## src/rtl/serial_code_pkg.sv

```systemverilog
// Shared definitions for the serial 2-bit code link: receiver state encoding,
// frame bit levels and the code-to-one-hot expansion. The PARITY state
// encoding only exists when SERIAL_CODE_PARITY_EN is defined.
package serial_code_pkg;

    // Receiver state encoding
    localparam logic [2:0] ST_IDLE    = 3'd0;
    localparam logic [2:0] ST_START   = 3'd1;
    localparam logic [2:0] ST_DATA    = 3'd2;
`ifdef SERIAL_CODE_PARITY_EN
    localparam logic [2:0] ST_PARITY  = 3'd3;
`endif
    localparam logic [2:0] ST_STOP    = 3'd4;
    localparam logic [2:0] ST_WAIT_HI = 3'd5;

    // Line levels of the framing bits
    localparam logic START_BIT = 1'b0;
    localparam logic STOP_BIT  = 1'b1;
    localparam logic IDLE_LVL  = 1'b1;

    // Expand a 2-bit code into its one-hot select word
    function automatic logic [3:0] code_to_onehot(input logic [1:0] code);
        return 4'b0001 << code;
    endfunction

endpackage

```

## src/rtl/serial_code_decoder_bit_timer.sv

```systemverilog
// bit_timer: loadable down-counter that paces the serial receiver. A load
// selects a half-bit or full-bit reload; at zero it emits a one-cycle tick
// and reloads a full bit period by itself.
module bit_timer #(
    parameter int CLKS_PER_BIT = 4
) (
    input  logic clk,
    input  logic rst,
    input  logic load_i,
    input  logic half_i,
    output logic tick_o
);

    localparam int CW = $clog2(CLKS_PER_BIT);
    localparam logic [CW-1:0] FULL_RELOAD = CW'(CLKS_PER_BIT - 1);
    localparam logic [CW-1:0] HALF_RELOAD = CW'(CLKS_PER_BIT / 2 - 1);

    logic [CW-1:0] cnt_q;
    logic [CW-1:0] cnt_d;

    // Next count: explicit load wins, otherwise count down and wrap to a full bit
    always_comb begin
        // NOTE: assigning a default first means every path writes cnt_d, so no latch is inferred.
        cnt_d = cnt_q - CW'(1);
        if (load_i) begin
            cnt_d = half_i ? HALF_RELOAD : FULL_RELOAD;
        end else if (cnt_q == '0) begin
            cnt_d = FULL_RELOAD;
        end
    end

    // Counter register
    always_ff @(posedge clk) begin
        // NOTE: non-blocking assignment so every flop samples pre-edge values, matching hardware.
        if (rst) begin
            cnt_q <= FULL_RELOAD;
        end else begin
            cnt_q <= cnt_d;
        end
    end

    assign tick_o = (cnt_q == '0);

endmodule

```

## src/rtl/serial_code_decoder.sv

```systemverilog
// serial_code_decoder: receive end of the serial 2-bit code link. Recovers
// framed 2-bit codes from an asynchronous idle-high line by mid-bit sampling
// and presents the one-hot expansion on a single-entry valid/ready buffer.
// Optional feature macro: SERIAL_CODE_PARITY_EN adds an even-parity bit to
// each frame and drives parity_err; without it parity_err is tied low.
module serial_code_decoder
    import serial_code_pkg::*;
#(
    parameter int CLKS_PER_BIT = 4
) (
    input  logic       clk,
    input  logic       rst,
    input  logic       rx_i,
    output logic [3:0] out_data,
    output logic       out_valid,
    input  logic       out_ready,
    output logic       parity_err,
    output logic       frame_err,
    output logic       overrun
);

    // Synchronizer
    logic sync1_q;
    logic sync2_q;
    logic rx_s;

    // FSM and bit timer control
    logic [2:0] state_q;
    logic [2:0] state_d;
    logic       timer_load;
    logic       timer_half;
    logic       tick;

    // Frame capture
    logic bit_idx_q;
    logic bit_idx_d;
    logic d1_q;
    logic d1_d;
    logic d0_q;
    logic d0_d;
`ifdef SERIAL_CODE_PARITY_EN
    logic par_q;
    logic par_d;
    logic parity_err_q;
    logic parity_err_d;
`endif

    // Output buffer and status pulses
    logic [3:0] out_data_q;
    logic [3:0] out_data_d;
    logic       out_valid_q;
    logic       out_valid_d;
    logic       frame_err_q;
    logic       frame_err_d;
    logic       overrun_q;
    logic       overrun_d;

    // Two-flop synchronizer; resets to the idle level so reset never looks like a start bit
    always_ff @(posedge clk) begin
        if (rst) begin
            sync1_q <= IDLE_LVL;
            sync2_q <= IDLE_LVL;
        end else begin
            sync1_q <= rx_i;
            sync2_q <= sync1_q;
        end
    end

    assign rx_s = sync2_q;

    bit_timer #(
        .CLKS_PER_BIT(CLKS_PER_BIT)
    ) u_bit_timer (
        .clk    (clk),
        .rst    (rst),
        .load_i (timer_load),
        .half_i (timer_half),
        .tick_o (tick)
    );

    // State register
    always_ff @(posedge clk) begin
        if (rst) begin
            state_q <= ST_IDLE;
        end else begin
            state_q <= state_d;
        end
    end

    // Next-state logic: bit-level states advance only on a timer tick
    always_comb begin
        state_d = state_q;
        case (state_q)
            ST_IDLE: begin
                if (rx_s == START_BIT) begin
                    state_d = ST_START;
                end
            end
            ST_START: begin
                if (tick) begin
                    // A start bit that is high again at mid-bit was a glitch
                    state_d = (rx_s == START_BIT) ? ST_DATA : ST_IDLE;
                end
            end
            ST_DATA: begin
                if (tick && !bit_idx_q) begin
`ifdef SERIAL_CODE_PARITY_EN
                    state_d = ST_PARITY;
`else
                    state_d = ST_STOP;
`endif
                end
            end
`ifdef SERIAL_CODE_PARITY_EN
            ST_PARITY: begin
                if (tick) begin
                    state_d = ST_STOP;
                end
            end
`endif
            ST_STOP: begin
                if (tick) begin
                    // A low stop bit may be a line break: wait for idle before re-arming
                    state_d = (rx_s != STOP_BIT) ? ST_WAIT_HI : ST_IDLE;
                end
            end
            ST_WAIT_HI: begin
                if (rx_s == IDLE_LVL) begin
                    state_d = ST_IDLE;
                end
            end
            default: begin
                state_d = ST_IDLE;
            end
        endcase
    end

    // Output logic: timer control, bit capture, stop-bit verdict and buffer update
    always_comb begin
        timer_load  = 1'b0;
        timer_half  = 1'b0;
        bit_idx_d   = bit_idx_q;
        d1_d        = d1_q;
        d0_d        = d0_q;
`ifdef SERIAL_CODE_PARITY_EN
        par_d        = par_q;
        parity_err_d = 1'b0;
`endif
        out_data_d  = out_data_q;
        out_valid_d = out_valid_q;
        frame_err_d = 1'b0;
        overrun_d   = 1'b0;

        // Handshake drains the buffer; a same-cycle load below overrides it
        if (out_valid_q && out_ready) begin
            out_valid_d = 1'b0;
        end

        case (state_q)
            ST_IDLE: begin
                if (rx_s == START_BIT) begin
                    timer_load = 1'b1;
                    timer_half = 1'b1;
                end
            end
            ST_START: begin
                if (tick) begin
                    bit_idx_d = 1'b1;
                end
            end
            ST_DATA: begin
                if (tick) begin
                    if (bit_idx_q) begin
                        d1_d = rx_s;
                    end else begin
                        d0_d = rx_s;
                    end
                    bit_idx_d = 1'b0;
                end
            end
`ifdef SERIAL_CODE_PARITY_EN
            ST_PARITY: begin
                if (tick) begin
                    par_d = rx_s;
                end
            end
`endif
            ST_STOP: begin
                if (tick) begin
                    if (rx_s != STOP_BIT) begin
                        frame_err_d = 1'b1;
                    end
`ifdef SERIAL_CODE_PARITY_EN
                    else if (par_q != (d1_q ^ d0_q)) begin
                        parity_err_d = 1'b1;
                    end
`endif
                    else if (out_valid_q && !out_ready) begin
                        overrun_d = 1'b1;
                    end else begin
                        out_data_d  = code_to_onehot({d1_q, d0_q});
                        out_valid_d = 1'b1;
                    end
                end
            end
            default: begin
            end
        endcase
    end

    // Datapath and output registers
    always_ff @(posedge clk) begin
        if (rst) begin
            bit_idx_q    <= 1'b0;
            d1_q         <= 1'b0;
            d0_q         <= 1'b0;
`ifdef SERIAL_CODE_PARITY_EN
            par_q        <= 1'b0;
            parity_err_q <= 1'b0;
`endif
            out_data_q   <= 4'b0000;
            out_valid_q  <= 1'b0;
            frame_err_q  <= 1'b0;
            overrun_q    <= 1'b0;
        end else begin
            bit_idx_q    <= bit_idx_d;
            d1_q         <= d1_d;
            d0_q         <= d0_d;
`ifdef SERIAL_CODE_PARITY_EN
            par_q        <= par_d;
            parity_err_q <= parity_err_d;
`endif
            out_data_q   <= out_data_d;
            out_valid_q  <= out_valid_d;
            frame_err_q  <= frame_err_d;
            overrun_q    <= overrun_d;
        end
    end

    assign out_data  = out_data_q;
    assign out_valid = out_valid_q;
    assign frame_err = frame_err_q;
    assign overrun   = overrun_q;
`ifdef SERIAL_CODE_PARITY_EN
    assign parity_err = parity_err_q;
`else
    assign parity_err = 1'b0;
`endif

endmodule

```

## config.mk

```make
export PLATFORM = asap7
export DESIGN_NAME = serial_code_decoder
export DESIGN_NICKNAME = d
export VERILOG_FILES = /design/src/rtl/serial_code_pkg.sv /design/src/rtl/serial_code_decoder_bit_timer.sv /design/src/rtl/serial_code_decoder.sv
export SDC_FILE = /design/constraint.sdc
export NUM_CORES = 1
export LEC_CHECK = 0
export BUFFER_PORTS_ARGS = -buffer_cell BUFx2_ASAP7_75t_R
export CORE_MARGIN = 1.5
export CORE_UTILIZATION = 30
export CORNER = BC
export CTS_CLUSTER_DIAMETER = 25
export CTS_CLUSTER_SIZE = 25
export DETAILED_ROUTE_END_ITERATION = 8
export SETUP_SLACK_MARGIN = 20.0
export SLEW_MARGIN = 20
export SYNTH_ARGS = -nofsm -noshare
export SYNTH_HDL_FRONTEND = slang
export SYNTH_SLANG_ARGS = --single-unit
```

## constraint.sdc

```tcl
# times in ps, capacitances in fF
create_clock -name clk -period 500 [get_ports clk]
set_clock_uncertainty 5 [all_clocks]
set_input_delay 50 -clock clk [delete_from_list [all_inputs] [get_ports clk]]
set_output_delay 50 -clock clk [all_outputs]
set_load 3 [all_outputs]
```

==> results by group, run 1 <==
Global routing
  – First-pass GRT wire length: 294 um
  – Number of global-route vias before repair: 659
  – Grt total ovfl: 0
  – Largest net degree at the start of global routing: 17
  – Total track usage: 2.62%
  – Busiest layer in global routing: M2
  – M2 Usage GRT: 6.47%
  – M3 Use GR: 4.29%
  – M4 Resource Use GR: 1.67%

Floorplanning
  – Die X: 9.17 um
  – Core area: 36.6 um2
  – Initial core utilization: 31.3%
  – Rows: 22
  – Die footprint: 84.1 um2
  – Chip Height: 9.17 um
  – IO Pins: 12

Layout
  – Ratio of cells with drive above 1 in the final layout: 29.6%
  – Syn-to-layout area delta: 17.5%
  – Most frequent cells in the layout: DFFHQNx1, INVx1, BUFx2
  – Fin area: 13.4 um2
  – Commonest non-fill, non-tap cell in the layout: DFFHQNx1
  – # fillers: 162
  – Multi-input logic area: 5.19 um2
  – Storage element area: 4.96 um2
  – Fin nets: 103
  – ANT cells: 0

STA
  – Hold Violations, Final: 0
  – Setup violators final: 0
  – Final period utilization: 36.4%
  – Hold Slack: 24.1 ps
  – Achievable frequency: 5500 MHz
  – Slew margin rel.: 80.3%
  – RSZ-0062 raised after global routing: false
  – Setup_tns: 0 ps
  – Max-slew violations: 0
  – Worst-Margin Slew: 62.9 ps
  – Final WS setup: 318 ps
  – Tmin final: 182 ps

Clock network
  – CTS Buf Count: 3
  – Worst-skew pair later-pin latency: 33 ps
  – Clock Sinks: 17
  – Htree depth: 1
  – CTS Hold Bufs: 0
  – PostCTS Resize Cnt: 0
  – Deepest clock path buffer count: 2
  – Setup bufs post-CTS: 0
  – Reg clk slew, reported paths: 21 ps
  – CTS tree: built
  – CTS root buf: BUFx2

Yosys
  – Yosys warns: 1
  – Syn Nets: 93
  – Cell area after synthesis: 11.4 um2
  – Synth unique cells: 24
  – Avg Cell Area, Syn: 0.128 um2
  – Post-synthesis register bit count: 17
  – Post-synthesis sequential area ratio: 43.4%
  – Post-Synthesis Cells: 89

Setup path
  – Crit-path max FO: 10
  – Worst path top cell family by delay: simple AND/OR/NAND/NOR gates
  – Worst Path Buf+Inv: 1
  – Required time worst endpoint: 518 ps
  – Worst setup EP type: register
  – Setup CP Type: reg2reg
  – Cell mode on critical path: OR5x1
  – Max incr delay on CP: 65 ps
  – Worst setup SP type: register
  – Arr. time, crit path: 200 ps
  – Slowest cell on crit path: DFFHQNx1
  – Crit path cell chain: INVx2 -> OR5x1 -> OR5x1 -> OAI21x1

Pwr
  – Leak Pwr: 7.54 nW
  – PwrDens: 7270 nW/um2
  – Peak supply drop: 1580 uV

Detailed routing
  – Vias per cell: 5.15
  – DRT Pass-1 Iters: 2
  – 1st-iter DRT viols: 33
  – Routed WL: 168 um
  – Avg WL per Cell: 1.18 um
  – Residual DRC: 0
  – Routed Antenna Nets: 0
  – Via Count: 732

Hold path
  – Worst min-delay path class: in2reg

Placement
  – Place WS: 320 ps
  – DPL Wire Length: 129 um
  – Port buffer count: 10
  – Area after DPL: 13.0 um2
  – RD Place Congestion: 0.475

Outcome
  – Outcome: finished clean

Job
  – Max-Cap Viols: 0
cell type report:
| type | count | area share, % |
|---|---|---|
| timing repair buffer | 10 | 5.43 |
| multi-input combinational | 49 | 38.7 |
| inverter | 17 | 5.75 |
| tie | 1 | 0.326 |
| clock buffer | 4 | 3.37 |
| sequential | 17 | 36.9 |
| tap | 44 | 9.55 |
sequential cells by signal (all words and copies together), names as in the netlist:
signal and count:
state_q 3, sync1_q 1, bit_idx_q 1, out_valid 1, rx_s 1, d1_q 1
out_data 4, frame_err 1, u_bit_timer.cnt_q 2, d0_q 1, overrun 1
cells in the mapped netlist:
| master | number | area share (%) |
|---|---|---|
| AND2x2 | 1 | 0.77 |
| NAND2x1 | 6 | 4.6 |
| OR4x1 | 1 | 0.89 |
| NOR2x1 | 3 | 2.3 |
| OAI21x1 | 5 | 5.1 |
| INVx1 | 15 | 5.7 |
| INVx2 | 2 | 1.0 |
| OR2x2 | 7 | 5.4 |
| BUFx2 | 2 | 1.3 |
| OR5x1 | 6 | 6.1 |
| OR3x1 | 3 | 2.3 |
| AND5x1 | 2 | 2.0 |
| OA211x2 | 3 | 3.1 |
| AND4x1 | 1 | 0.89 |
| AO21x1 | 3 | 2.3 |
| OA21x2 | 1 | 0.89 |
| AO221x1 | 1 | 1.3 |
| BUFx3 | 2 | 1.5 |
| TIELOx1 | 1 | 0.38 |
| AOI21x1 | 3 | 3.1 |
| XNOR2x2 | 1 | 1.4 |
| DFFHQNx1 | 17 | 43 |
| BUFx6f | 1 | 1.3 |
| AOI211x1 | 2 | 3.1 |
path summary, 6_finish.rpt:
| path | start | end | slack, ps | cells after the start |
|---|---|---|---|---|
| min | rx_i | sync1_q$_SDFF_PP1_ | 24 | 2 |
| min reg2reg | sync1_q$_SDFF_PP1_ | rx_s$_SDFF_PP1_ | 26 | 1 |
| max reg2reg | state_q[1]$_SDFFE_PP0P_ | out_data[1]$_SDFFE_PP0P_ | 318 | 4 |
| max | state_q[1]$_SDFFE_PP0P_ | out_data[1]$_SDFFE_PP0P_ | 318 | 4 |
power by group:
part / switching [W] / internal, W
Combinational: 0.00000349 / 0.00000257
Sequential: 0.00000133 / 0.0000521
Clock: 0.0000166 / 0.0000216
metrics by stage:
stage | util (%) | std cells | total power (W)
CTS | 36.7 | 142 | 0.0000981
finish | 36.7 | 142 | 0.0000976
global route | 36.7 | 142 | 0.000100
global placement | 35.5 | 138 | 0.0000615
detailed placement | 35.5 | 138 | 0.0000615
floorplan | - | 89 | 0.0000605
cell families after synthesis:
group	share of synthesized area, %
simple gates	25.3
buf+inv	10.8
compound gates	18.8
flops	43.4
xor+xnor	1.40
other cells	0.383
routing by layer:
layer / share of wire [%] / wire [um] / vias up
M7: 0 / 0 / -
M6: 0 / 0 / 0
M5: 1.2 / 2 / 0
M4: 8.3 / 14 / 4
M3: 45 / 75 / 40
M2: 46 / 77 / 372
M1: - / - / 316
worst reg2reg max path: cells and delay by family (launching register included):
family / cells / stage delay, ps
AO/OA/AOI/OAI: 1 / 7
buffers and inverters: 1 / 8
flip-flops: 1 / 65
AND/OR/NAND/NOR: 2 / 89
(Power assumes the default switching activity.)
==> run 2: changes to the inputs <==
Settings changed: ABC_AREA set to 1.
Clock period 500 ps to 160 ps, I/O delays scaled along.
==> results by group, run 2 <==
Setup path
  – Slowest cell on crit path: DFFHQNx2
  – Critical path depth in cells: 6 (+2)
  – Crit-path max FO: 4 (-6)
  – Reg2reg path depth: 6 (+2)
  – Worst setup SP type: register
  – Max incr delay on CP: 57 ps (-7 ps)
  – Critical path origin: state_q[0]$_SDFFE_PP0P_
  – Arr. time, crit path: 178 ps (-22 ps)
  – Required time worst endpoint: 183 ps (-335 ps)
  – Worst path top cell family by delay: simple AND/OR/NAND/NOR gates
  – Worst Path Buf+Inv: 0 (-1)
  – Crit path cell chain: NAND2x2 -> NOR2x2 -> NAND2x2 -> NAND2x2 -> OR3x1 -> NOR2x2
  – Worst setup EP type: register
  – Reg2Reg Launch Point: state_q[0]$_SDFFE_PP0P_
  – Worst R2R End: state_q[1]$_SDFFE_PP0P_
  – Flop-to-flop setup slack: 5 ps (-313 ps)
  – Cell mode on critical path: NAND2x2
  – Setup CP Type: reg2reg

Clock network
  – Clock Sinks: 17 (unchanged)
  – CTS tree: built
  – CTS Buf Count: 3 (unchanged)
  – CTS root buf: BUFx2
  – Deepest clock path buffer count: 2 (unchanged)
  – Reg clk slew, reported paths: 22 ps (about the same)
  – Htree depth: 1 (unchanged)
  – Worst-skew pair later-pin latency: 33 ps (about the same)

Yosys
  – Synth cell count leaders: DFFHQNx1, INVx1, NAND2x1
  – Cell area after synthesis: 13.9 um2 (+22%)
  – Share of the synthesized area in the top cell type: 35.6% (-7.8 points)
  – Area leader, netlist: DFFHQNx1
  – Yosys warns: 1 (unchanged)
  – Post-synthesis register bit count: 17 (unchanged)
  – Top cells by area, synth: DFFHQNx1, AOI21x1, NAND2x1
  – Primary FF master, synth: DFFHQNx1
  – Avg Cell Area, Syn: 0.128 um2 (-0.54%)
  – Synth unique cells: 26 (+8.3%)
  – Syn Nets: 113 (+22%)
  – Async SR Flop Fraction: 0% (unchanged)
  – Post-Synthesis Cells: 109 (+22%)
  – Post-synthesis sequential area ratio: 35.6% (-7.8 points)
  – Most common cell in the netlist: DFFHQNx1

STA
  – RSZ-0062 raised after global routing: true
  – Worst-Margin Slew: 41.9 ps (-21.0 ps)
  – Achievable frequency: 6450 MHz (+17%)
  – Final period utilization: 96.9% (+61 points)
  – Slew margin rel.: 86.9% (+6.6 points)
  – Hold Violations, Final: 0 (unchanged)
  – Setup violators final: 0 (unchanged)
  – Max-slew violations: 0 (unchanged)
  – Tmin final: 155 ps (-26.7 ps)

Detailed routing
  – Vias per cell: 4.92 (-4.5%)
  – Routed WL: 226 um (+35%)
  – Residual DRC: 0 (unchanged)
  – Avg WL per Cell: 1.20 um (+1.1%)
  – Via Count: 930 (+27%)
  – DRT Pass-1 Iters: 2 (unchanged)
  – Routed Antenna Nets: 0 (unchanged)
  – 1st-iter DRT viols: 32 (-3.0%)

Hold path
  – Hold Path End: overrun$_SDFF_PP0_
  – Worst min-delay path class: in2reg
  – Hold depth: 3 (+1)
  – Min-delay src: out_ready

Placement
  – DPL Wire Length: 184 um (+43%)
  – Area after DPL: 17.1 um2 (+32%)
  – Port buffer count: 10 (unchanged)
  – RD Place Congestion: 0.480 (+1.2%)

Global routing
  – Number of global-route vias before repair: 903 (+37%)
  – Grt total ovfl: 0 (unchanged)
  – First-pass GRT wire length: 387 um (+32%)
  – Total track usage: 3.10% (+0.48 points)
  – Largest net degree at the start of global routing: 11 (-6)

Job
  – Max-Cap Viols: 0 (unchanged)

Layout
  – Fin nets: 146 (+42%)
  – Ratio of cells with drive above 1 in the final layout: 45.4% (+16 points)
  – Final core utilization: 41.9% (+5.1 points)
  – Fin area: 18.3 um2 (+36%)
  – Commonest non-fill, non-tap cell in the layout: BUFx2
  – ANT cells: 0 (unchanged)
  – Most frequent cells in the layout: BUFx2, BUFx3, INVx1, DFFHQNx1
  – Syn-to-layout area delta: 31.5%
  – # fillers: 218 (+35%)
  – Max reg flops: 4 (unchanged)

Floorplanning
  – Initial core utilization: 31.8% (+0.57 points)
  – Chip Height: 9.81 um (+7.0%)
  – Core area: 43.7 um2 (+20%)
  – Die footprint: 96.3 um2 (+14%)
  – Die X: 9.81 um (+7.0%)
  – Rows: 24 (+9.1%)
  – IO Pins: 12 (unchanged)

Pwr
  – PwrDens: 41000 nW/um2 (+460%)
  – Peak supply drop: 6610 uV (+320%)
  – Leak Pwr: 12.3 nW (+63%)

Outcome
  – Outcome: finished clean
run 2: changes by cell type after synthesis, moves of 4 or more:
cell / change
AOI21x1: +6
NAND2x1: +4
NAND2x2: +4
NAND3x1: +4
OR2x2: -4
run 2: tightest hold or removal path, delay by kind of cell:
family	cells	cell delay [ps]
AND/OR/NAND/NOR	2	29
buffers and inverters	1	10
run 2: layout make-up:
type	instances	area, um2	area share (%)
timing repair buffer	32	2.71	14.8
sequential	17	4.99	27.2
tap	48	1.40	7.64
inverter	20	1.02	5.57
multi-input combinational	67	7.70	42.0
tie	1	0.0437	0.239
clock buffer	4	0.452	2.47
run 2: routing by layer:
metal / track usage [%] / up-vias / wire length (um)
M2: 6.54 / 480 / 95
M1: - / 413 / -
M5: 0.517 / 0 / 2
M6: 0 / 0 / 0
M3: 6.09 / 34 / 109
M4: 1.83 / 3 / 19
M7: 0 / - / 0
run 2: stage by stage:
step	setup slack (ps)	cells	setup TNS (ps)	power, W	hold WS, ps
6_report	4.94	189	0	0.000750	3.53
5_1_grt	0.695	189	0	0.000776	3.92
4_1_cts	4.67	186	0	0.000753	0.0613
3_5_place_dp	1.82	177	0	0.000604	25.7
3_3_place_gp	2.18	177	0	0.000601	25.7
2_1_floorplan	-1.59	109	-2.87	0.000537	15.6
run 2: worst max path at each step:
stage / end / slack, ps
floorplan: state_q[1]$_SDFFE_PP0P_ / -2
global placement: state_q[1]$_SDFFE_PP0P_ / 2
detailed placement: state_q[1]$_SDFFE_PP0P_ / 2
CTS: state_q[1]$_SDFFE_PP0P_ / 5
global route: state_q[1]$_SDFFE_PP0P_ / 0.7
finish: state_q[1]$_SDFFE_PP0P_ / 5
run 2: cell families (layout without fill, tap and decap cells):
| logic type | count (synthesis) | count (layout) | share of synthesized area (%) |
|---|---|---|---|
| and+or+nand+nor | 43 | 43 | 35.3 |
| AOI/OAI and AO/OA | 24 | 24 | 19.0 |
| DFF | 17 | 17 | 35.6 |
| buffers and inverters | 24 | 56 | 9.84 |
| other | 1 | 1 | 0.314 |
run 2: report_power, final:
group	internal [W]	switching, W	total, W
clock	0.0000675	0.0000517	0.000119
sequential	0.000191	0.0000230	0.000214
combinational	0.000184	0.000234	0.000417
total	0.000442	0.000308	0.000750
run 2: what timing repair did:
item,in CTS,in global routing
gates resized for setup,2,1
setup buffers,3,1
pin swaps,5,1
hold buffers,2,2
hold endpoints to repair,4,2
endpoints found under the setup margin,12,13
==> run 3: changes to the inputs <==
Settings changed: PLACE_DENSITY set to 0.59.
==> results by group, run 3 (synthesis gave the netlist of run 2 again) <==
Clock network
  – Reg clk slew, reported paths: 24 ps (+2 ps)
  – Clock Sinks: 17 (unchanged)
  – Htree depth: 1 (unchanged)
  – CTS Buf Count: 3 (unchanged)
  – CTS root buf: BUFx2
  – Worst-skew pair later-pin latency: 34 ps (about the same)
  – Deepest clock path buffer count: 2 (unchanged)
  – CTS tree: built

STA
  – Final WS setup: 2.46 ps (-2.48 ps)
  – Worst-Margin Slew: 42.5 ps (+0.649 ps)
  – Final period utilization: 98.5% (+1.5 points)
  – Hold Violations, Final: 0 (unchanged)
  – Tmin final: 158 ps (+2.48 ps)
  – Setup violators final: 0 (unchanged)
  – Max-slew violations: 0 (unchanged)
  – Slew margin rel.: 86.7% (-0.20 points)
  – Setup_tns: 0 ps (unchanged)
  – Achievable frequency: 6350 MHz (-1.6%)
  – RSZ-0062 raised after global routing: true

Pwr
  – PwrDens: 44200 nW/um2 (+7.9%)
  – Combinational cell fraction of total power: 54.2% (-1.4 points)
  – Sequential Power Share: 25.8% (-2.7 points)
  – Int Power: 0.000507 W (+15%)
  – Clock power share: 20.0% (+4.1 points)
  – Peak supply drop: 10200 uV (+54%)
  – Switching power total: 0.000321 W (+4.2%)
  – Sw Ratio: 38.8% (-2.3 points)
  – Leak Pwr: 12.8 nW (+4.0%)

Setup path
  – Crit path cell chain: BUFx3 -> NAND3x2 -> BUFx3 -> OR5x1 -> AOI21x1
  – CP Capture Point: out_data[0]$_SDFFE_PP0P_
  – Critical path origin: state_q[0]$_SDFFE_PP0P_
  – Slowest cell on crit path: DFFHQNx2
  – Arr. time, crit path: 177 ps (about the same)
  – Worst setup EP type: register
  – Worst setup SP type: register
  – Crit-path max FO: 5 (+1)
  – Worst R2R End: out_data[0]$_SDFFE_PP0P_
  – Flop-to-flop setup slack: 2 ps (-2 ps)
  – Cell mode on critical path: BUFx3
  – Reg2reg path depth: 5 (-1)
  – Setup CP Type: reg2reg
  – Max incr delay on CP: 56 ps (about the same)
  – Required time worst endpoint: 179 ps (-4 ps)
  – Reg2Reg Launch Point: state_q[0]$_SDFFE_PP0P_

Job
  – Max-Cap Viols: 0 (unchanged)

Detailed routing
  – Avg WL per Cell: 1.25 um (+4.6%)
  – Via Count: 973 (+4.6%)
  – Residual DRC: 0 (unchanged)
  – Routed WL: 239 um (+5.8%)
  – Vias per cell: 5.09 (+3.5%)
  – 1st-iter DRT viols: 19 (-41%)
  – Routed Antenna Nets: 0 (unchanged)
  – DRT Pass-1 Iters: 4 (+2)

Placement
  – RD Place Congestion: 0.474 (-1.4%)
  – Port buffer count: 10 (unchanged)
  – Place WS: 1.88 ps (+0.0652 ps)
  – DPL Wire Length: 198 um (+7.2%)
  – Placed Cells: 178 (+0.56%)
  – Area after DPL: 17.2 um2 (+0.51%)

Layout
  – # fillers: 231 (+6.0%)
  – Max reg flops: 4 (unchanged)
  – Multi-input logic area: 7.70 um2 (unchanged)
  – Syn-to-layout area delta: 34.6%
  – Fin area: 18.7 um2 (+2.3%)
  – ANT cells: 0 (unchanged)
  – Most frequent cells in the layout: BUFx2, INVx1, BUFx3
  – Ratio of cells with drive above 1 in the final layout: 44.8% (-0.63 points)
  – Storage element area: 4.99 um2 (unchanged)
  – Non-filler instance count after layout: 191 (+1.1%)
  – Fin nets: 148 (+1.4%)
  – Commonest non-fill, non-tap cell in the layout: BUFx2

Global routing
  – First-pass GRT wire length: 413 um (+6.7%)
  – Grt total ovfl: 0 (unchanged)
  – Largest net degree at the start of global routing: 12 (+1)
  – Number of global-route vias before repair: 934 (+3.4%)
  – Total track usage: 3.33% (+0.23 points)

Floorplanning
  – Initial core utilization: 31.8% (unchanged)
  – Die X: 9.81 um (unchanged)
  – Core area: 43.7 um2 (unchanged)
  – Chip Height: 9.81 um (unchanged)
  – Die footprint: 96.3 um2 (unchanged)
  – Rows: 24 (unchanged)
  – IO Pins: 12 (unchanged)

Outcome
  – Outcome: finished clean

Hold path
  – Worst min-delay path class: in2reg
-- run 3: cell count changes in the layout (fill, tap and decap cells not counted), sizes merged --
cell	change
BUF	+2
-- run 3: routing by layer --
metal	wire, um	global-route usage (%)	part of all wire (%)	up-vias
M3	109	6.25	46	41
M5	6	1.55	2.5	0
M4	16	0.916	6.7	8
M2	107	7.46	45	507
M6	0	0	0	0
M7	0	0	0	-
M1	-	-	-	417
-- run 3: stage by stage --
| stage | util (%) | power, W | hold WS (ps) |
|---|---|---|---|
| global route | 42.8 | 0.000857 | 1.25 |
| CTS | 42.7 | 0.000830 | 1.51 |
| finish | 42.8 | 0.000829 | 1.70 |
| detailed placement | 39.2 | 0.000627 | 26.2 |
| floorplan | - | 0.000537 | 15.6 |
| global placement | 39.2 | 0.000621 | 26.0 |
-- run 3: repair_timing --
action	CTS	global route
gates resized for setup	2	2
cloned	0	0
setup buffers	4	0
endpoints found under the hold margin	8	0
pin swaps	3	0
endpoints found under the setup margin	14	14
hold buffers	5	0
-- run 3: worst min-delay path by stage --
stage	start	endpoint	cells past startpoint
floorplan	rx_i	sync1_q$_SDFF_PP1_	1
global placement	sync1_q$_SDFF_PP1_	rx_s$_SDFF_PP1_	1
detailed placement	sync1_q$_SDFF_PP1_	rx_s$_SDFF_PP1_	1
CTS	rst	state_q[1]$_SDFFE_PP0P_	3
global route	rst	state_q[1]$_SDFFE_PP0P_	3
finish	rst	state_q[1]$_SDFFE_PP0P_	3
-- run 3: cell type report --
class,instances,area share (%)
Inverter,20,5.45
Sequential cell,17,26.6
Timing Repair Buffer,34,15.6
Tap cell,48,7.47
Multi-Input combinational cell,67,41.1
Tie cell,1,0.233
Clock buffer,4,3.50
-- run 3: power by group through the flow --
stage	sequential, W	combinational [W]	clock [W]
2_1_floorplan	0.000225	0.000313	0
3_3_place_gp	0.000220	0.000400	0
3_5_place_dp	0.000221	0.000406	0
4_1_cts	0.000214	0.000449	0.000167
5_1_grt	0.000215	0.000469	0.000173
6_report	0.000214	0.000449	0.000165
-- run 3: critical path, delay by kind of cell, from the launching register on --
family                 cells  cell delay, ps
AND/OR/NAND/NOR            2              38
AO/OA/AOI/OAI              1              10
flip-flops                 1              56
buffers and inverters      2              37
